===== config.mk =====
export PLATFORM = asap7
export DESIGN_NAME = driver_pattern_stage
export DESIGN_NICKNAME = d
export VERILOG_FILES = /design/src/rtl/driver_pattern_stage_pkg.sv /design/src/rtl/driver_pattern_stage_active_edge_detect.sv /design/src/rtl/driver_pattern_stage.sv
export SDC_FILE = /design/constraint.sdc
export NUM_CORES = 1
export LEC_CHECK = 0
export ABC_AREA = 1
export BUFFER_PORTS_ARGS = -buffer_cell BUFx2_ASAP7_75t_R
export CAP_MARGIN = 10
export CORE_ASPECT_RATIO = 0.6
export CORE_UTILIZATION = 53
export CORNER = BC
export DETAILED_ROUTE_END_ITERATION = 8
export GPL_TIMING_DRIVEN = 0
export PLACE_DENSITY = 0.82
export SYNTH_ARGS = -nofsm -noshare
export SYNTH_HDL_FRONTEND = slang
export SYNTH_SLANG_ARGS = --single-unit

===== constraint.sdc =====
# times in ps, capacitances in fF
create_clock -name clock -period 225 [get_ports clock]
set_clock_uncertainty 15 [all_clocks]
set_input_delay 33.75 -clock clock [delete_from_list [all_inputs] [get_ports clock]]
set_output_delay 33.75 -clock clock [all_outputs]
set_load 1 [all_outputs]

===== src/rtl/driver_pattern_stage_pkg.sv =====
// Shared definitions for the driver pattern stage: FSM states and memory bank selects.
package driver_pattern_stage_pkg;

    typedef enum logic [2:0] {
        ST_IDLE     = 3'd0,
        ST_READ_ROW = 3'd1,
        ST_READ_COL = 3'd2,
        ST_CAPTURE  = 3'd3,
        ST_DEAD     = 3'd4,
        ST_DRIVE    = 3'd5
    } state_t;

    // Bank bit prepended to the word address on mem_address.
    localparam logic BANK_ROW = 1'b0;
    localparam logic BANK_COL = 1'b1;

endpackage


===== src/rtl/driver_pattern_stage_active_edge_detect.sv =====
// Rise detector: flags a 0->1 transition of signal_in against its registered previous value.
module active_edge_detect (
    input  logic clock,
    input  logic reset_n,
    input  logic signal_in,
    output logic rise
);

    logic prev_q;

    always_ff @(posedge clock or negedge reset_n) begin
        if (!reset_n) begin
            prev_q <= 1'b0;
        end else begin
            prev_q <= signal_in;
        end
    end

    assign rise = signal_in & ~prev_q;

endmodule


===== src/rtl/driver_pattern_stage.sv =====
// Loads row/column pattern words from memory, applies per-channel select and inversion,
// and drives complementary outputs after a programmable all-off dead time.
module driver_pattern_stage
    import driver_pattern_stage_pkg::*;
#(
    parameter int MEM_ADDRESS_LENGTH = 7,
    parameter int NUM_OF_DRIVERS     = 16,
    parameter int DEAD_TIME_WIDTH    = 8
) (
    input  logic                            clock,
    input  logic                            reset_n,
    input  logic                            output_active,
    input  logic                            update_cycle_complete,
    input  logic [MEM_ADDRESS_LENGTH-1:0]   row_select,
    input  logic [MEM_ADDRESS_LENGTH-1:0]   col_select,
    input  logic [NUM_OF_DRIVERS-1:0]       inverter_select,
    input  logic [NUM_OF_DRIVERS-1:0]       row_col_select,
    input  logic [DEAD_TIME_WIDTH-1:0]      dead_time,
    output logic [MEM_ADDRESS_LENGTH:0]     mem_address,
    output logic                            mem_read_n,
    input  logic [NUM_OF_DRIVERS-1:0]       mem_data,
    output logic [NUM_OF_DRIVERS-1:0]       driver_p,
    output logic [NUM_OF_DRIVERS-1:0]       driver_n,
    output logic                            busy
);

    localparam logic [DEAD_TIME_WIDTH-1:0] DT_ONE = DEAD_TIME_WIDTH'(1);

    state_t                          state;
    logic                            active_rise;
    logic                            abort;
    logic [MEM_ADDRESS_LENGTH-1:0]   col_sel_q;
    logic [NUM_OF_DRIVERS-1:0]       inv_sel_q;
    logic [NUM_OF_DRIVERS-1:0]       rcs_sel_q;
    logic [NUM_OF_DRIVERS-1:0]       row_word;
    logic [NUM_OF_DRIVERS-1:0]       pattern_q;
    logic [NUM_OF_DRIVERS-1:0]       pattern_next;
    logic [DEAD_TIME_WIDTH-1:0]      dead_cnt;

    active_edge_detect u_active_edge (
        .clock     (clock),
        .reset_n   (reset_n),
        .signal_in (output_active),
        .rise      (active_rise)
    );

    assign abort = ~output_active | update_cycle_complete;

    // Column word arrives on mem_data during CAPTURE; row word was stored a cycle earlier.
    always_comb begin
        pattern_next = ((rcs_sel_q & mem_data) | (~rcs_sel_q & row_word)) ^ inv_sel_q;
    end

    always_ff @(posedge clock or negedge reset_n) begin
        if (!reset_n) begin
            state       <= ST_IDLE;
            col_sel_q   <= '0;
            inv_sel_q   <= '0;
            rcs_sel_q   <= '0;
            row_word    <= '0;
            pattern_q   <= '0;
            dead_cnt    <= '0;
            mem_address <= '0;
            mem_read_n  <= 1'b1;
            driver_p    <= '0;
            driver_n    <= '0;
            busy        <= 1'b0;
        end else if (state == ST_IDLE) begin
            driver_p   <= '0;
            driver_n   <= '0;
            mem_read_n <= 1'b1;
            if (active_rise && !update_cycle_complete) begin
                // Row address is consumed on this edge, so only the later-used selects are held.
                col_sel_q   <= col_select;
                inv_sel_q   <= inverter_select;
                rcs_sel_q   <= row_col_select;
                mem_address <= {BANK_ROW, row_select};
                mem_read_n  <= 1'b0;
                busy        <= 1'b1;
                state       <= ST_READ_ROW;
            end
        end else if (abort) begin
            state      <= ST_IDLE;
            busy       <= 1'b0;
            mem_read_n <= 1'b1;
            driver_p   <= '0;
            driver_n   <= '0;
        end else begin
            case (state)
                ST_READ_ROW: begin
                    mem_address <= {BANK_COL, col_sel_q};
                    mem_read_n  <= 1'b0;
                    state       <= ST_READ_COL;
                end
                ST_READ_COL: begin
                    row_word   <= mem_data;
                    mem_read_n <= 1'b1;
                    state      <= ST_CAPTURE;
                end
                ST_CAPTURE: begin
                    pattern_q <= pattern_next;
                    if (dead_time == '0) begin
                        driver_p <= pattern_next;
                        driver_n <= ~pattern_next;
                        state    <= ST_DRIVE;
                    end else begin
                        dead_cnt <= dead_time;
                        state    <= ST_DEAD;
                    end
                end
                ST_DEAD: begin
                    if (dead_cnt == DT_ONE) begin
                        driver_p <= pattern_q;
                        driver_n <= ~pattern_q;
                        state    <= ST_DRIVE;
                    end else begin
                        dead_cnt <= dead_cnt - DT_ONE;
                    end
                end
                ST_DRIVE: begin
                    driver_p <= pattern_q;
                    driver_n <= ~pattern_q;
                end
                default: begin
                    state    <= ST_IDLE;
                    busy     <= 1'b0;
                    driver_p <= '0;
                    driver_n <= '0;
                end
            endcase
        end
    end

endmodule


==> results.json <==
{
  "setup_viol": 0,
  "via_count": 8897,
  "clock_sinks": 125,
  "grt_max_degree": 61,
  "ios": 116,
  "cp.arrival_ps": 257,
  "postRouteAntennaNets": 0,
  "initial_utilization_pct": 54.6,
  "placementRows": 40,
  "antenna_cells": 0,
  "timing.critical_path.to": "driver_p[9]",
  "grt_overflow_total": 0,
  "total_power_mw": 4.76,
  "synth_cells": 827,
  "period_needed_ps": 225,
  "synth_area_um2": 109,
  "final_cells": 1401,
  "synth_cell_types": 26,
  "ff2ff_path_depth": 9,
  "track_usage_pct": 11.9,
  "fmax_mhz": 4450,
  "status": "complete, no violations",
  "numCtsBuffers": 17,
  "reg2reg_slack_ps": 0.3,
  "core_um2": 199,
  "dp_hpwl_mm": 1.74,
  "die-area_um2": 268,
  "r2r-end": "driver_p[9]",
  "worst_setup_path_end_kind": "flip-flop",
  "worstPathMaxFanout": 8,
  "drv_slew": 0,
  "powerDensity_mw_per_mm2": 32100,
  "drt_iter0_markers": 190,
  "dr_wl_m3_mm": 1.18,
  "cts.clk_slew.worst_paths_ps": 12,
  "hold_viol": 0,
  "viasPerCell": 6.35,
  "numPlacedInstances": 1148,
  "finalWirelength_mm": 2.55,
  "cts_tree": "done",
  "m4WireLength_um": 406,
  "drc_errors": 0,
  "grt_pass1_vias": 8261,
  "die_x_um": 20.5,
  "criticalPathCategory": "reg -> reg",
  "whs_ps": 1.41,
  "fin_crit_sh_pct": 99.9,
  "ys_ff_latch": 125,
  "drive_gt1_share_pct": 36.0,
  "drt-m2-wl_um": 907,
  "cts-root-buf": "BUFx4",
  "crit_start": "state[1]",
  "fillers": 880,
  "rsz0062_at_grt": "true",
  "ff_latch_area_um2": 47.4,
  "r2r-start": "state[1]",
  "cap_violations": 0,
  "start_kind": "flip-flop",
  "hold_path_class": "in -> reg",
  "syn_to_final_growth_pct": 36.7,
  "clk_path_buf_depth": 2,
  "die_y_um": 13.1,
  "required_ps": 258,
  "cts_max_level": 4,
  "nets": 1382,
  "hold_depth": 5,
  "yosys_warnings": 1,
  "syn_avg_cell_area_um2": 0.131,
  "tightest_slew_ps": 95.3,
  "clkLatencyLatePin_ps": 63,
  "yosysSeqAreaShare_pct": 43.7,
  "multiInputGateArea_um2": 52.9,
  "max-slew-margin-rel_pct": 70.2,
  "io_buffers": 115,
  "fin_tns_setup_ps": 0,
  "p_leak_nw": 79.5,
  "grt_pass1_wl_mm": 3.99,
  "irDropWorstVdd_mv": 11.4,
  "drt_pass1_iterations": 4,
  "gp_congestion": 0.564,
  "detail_route.wl_per_cell_um": 1.82
}
-- worst min-delay path by stage --
stage	start	endpoint
3_3_place_gp	output_active	u_active_edge.prev_q
6_report	inverter_select[9]	inv_sel_q[9]
5_1_grt	inverter_select[10]	inv_sel_q[10]
4_1_cts	row_col_select[7]	rcs_sel_q[7]
3_5_place_dp	output_active	u_active_edge.prev_q
2_1_floorplan	reset_n	mem_read_n
-- routing by layer --
metal / vias up / track usage, % / part of all wire (%)
M1: 3427 / - / -
M2: 4706 / 28.5 / 36
M3: 688 / 23.0 / 46
M4: 76 / 4.91 / 16
M5: 0 / 2.14 / 1.9
M6: 0 / 0 / 0
M7: - / 0 / 0
-- layout make-up --
type	count	share of cell area, %
Tie cell	125	3.69
Tap cell	80	1.57
Multi-Input combinational cell	539	35.7
Clock inverter	8	0.413
Timing Repair Buffer	337	17.4
Buffer	36	2.33
Inverter	127	3.83
Sequential cell	125	31.9
Clock buffer	24	3.18
-- per-stage QoR --
stage / utilization [%] / setup slack, ps / cell area, um^2
after CTS: 72.9 / -0.548 / 145
after floorplan: - / 6.37 / 114
after global routing: 74.6 / -5.41 / 148
after detailed placement: 63.0 / -14.7 / 125
final: 74.6 / 0.256 / 148
after global placement: 62.7 / -54.2 / 125
-- synthesized netlist by cell type --
cell	instances	area, um^2
AND2x2	24	2.10
AND3x1	36	3.15
AO21x1	87	7.61
AOI21x1	37	4.32
BUFx2	23	1.68
BUFx3	4	0.350
BUFx4f	2	0.233
BUFx6f	7	1.02
DFFASRHQNx1	125	47.4
INVx1	120	5.25
INVx2	5	0.292
INVx3	2	0.146
NAND2x1	75	6.56
NAND2x2	7	1.02
NAND3x1	1	0.160
NAND3x2	1	0.292
NOR2x1	179	15.7
NOR2x2	2	0.292
NOR3x2	1	0.292
OA21x2	11	1.12
OAI21x1	53	6.18
OAI22x1	17	2.48
OR2x2	2	0.175
OR4x1	1	0.102
TIEHIx1	1	0.0437
XOR2x2	4	0.642
-- state kept, by name (all words and copies together) (netlist names), 3 cells and up --
signal,flops
inv_sel_q,16
driver_p,16
driver_n,16
mem_address,8
row_word,16
dead_cnt,8
state,3
col_sel_q,7
pattern_q,16
rcs_sel_q,16
-- power by group --
part / switching [mW] / internal, mW / leakage (nW) / total, mW
clock network: 0.363 / 0.602 / 4.89 / 0.965
logic: 1.22 / 0.997 / 60.5 / 2.21
registers: 0.306 / 1.27 / 14.2 / 1.58
total: 1.89 / 2.87 / 79.5 / 4.76
-- cells in the final DEF, fill, tap and decap left out, types with 4 or more instances in the layout --
cell type	n
XOR2x2	4
DFFASRHQNx1	125
INVx2	5
BUFx2	315
OAI22x1	17
NOR2x1	169
BUFx6f	11
AND2x2	24
NAND2x1	74
BUFx12	4
INVx1	120
BUFx3	44
OAI21x1	53
AOI21x1	37
BUFx10	16
TIEHIx1	125
AND3x1	36
NOR2x2	13
AO21x1	87
OA21x2	11
INVx3	8
NAND2x2	8
-- worst max-delay path: stages (launching register included) --
cell	delay (ps)
DFFASRHQNx1	54
INVx2	15
NAND2x2	14
NOR2x2	12
OAI21x1	9
BUFx6f	17
NAND3x2	26
BUFx6f	22
NOR2x1	10
NOR2x1	8
-- cells by family after synthesis --
kind of cell	synth area share [%]
other	0.0403
flip-flops	43.7
XOR/XNOR	0.591
AO/OA/AOI/OAI	20.0
AND/OR/NAND/NOR	27.5
buffers and inverters	8.26
-- repair_timing --
item | in CTS | in global routing
setup buffers | 13 | 18
endpoints found under the setup margin | 97 | 55
resized for setup | 4 | 28
hold buffers | 179 | 4
cloned | 0 | 7
pin swaps | 4 | 9
endpoints found under the hold margin | 105 | 4
Note: power is estimated with default switching activity, not from simulation.
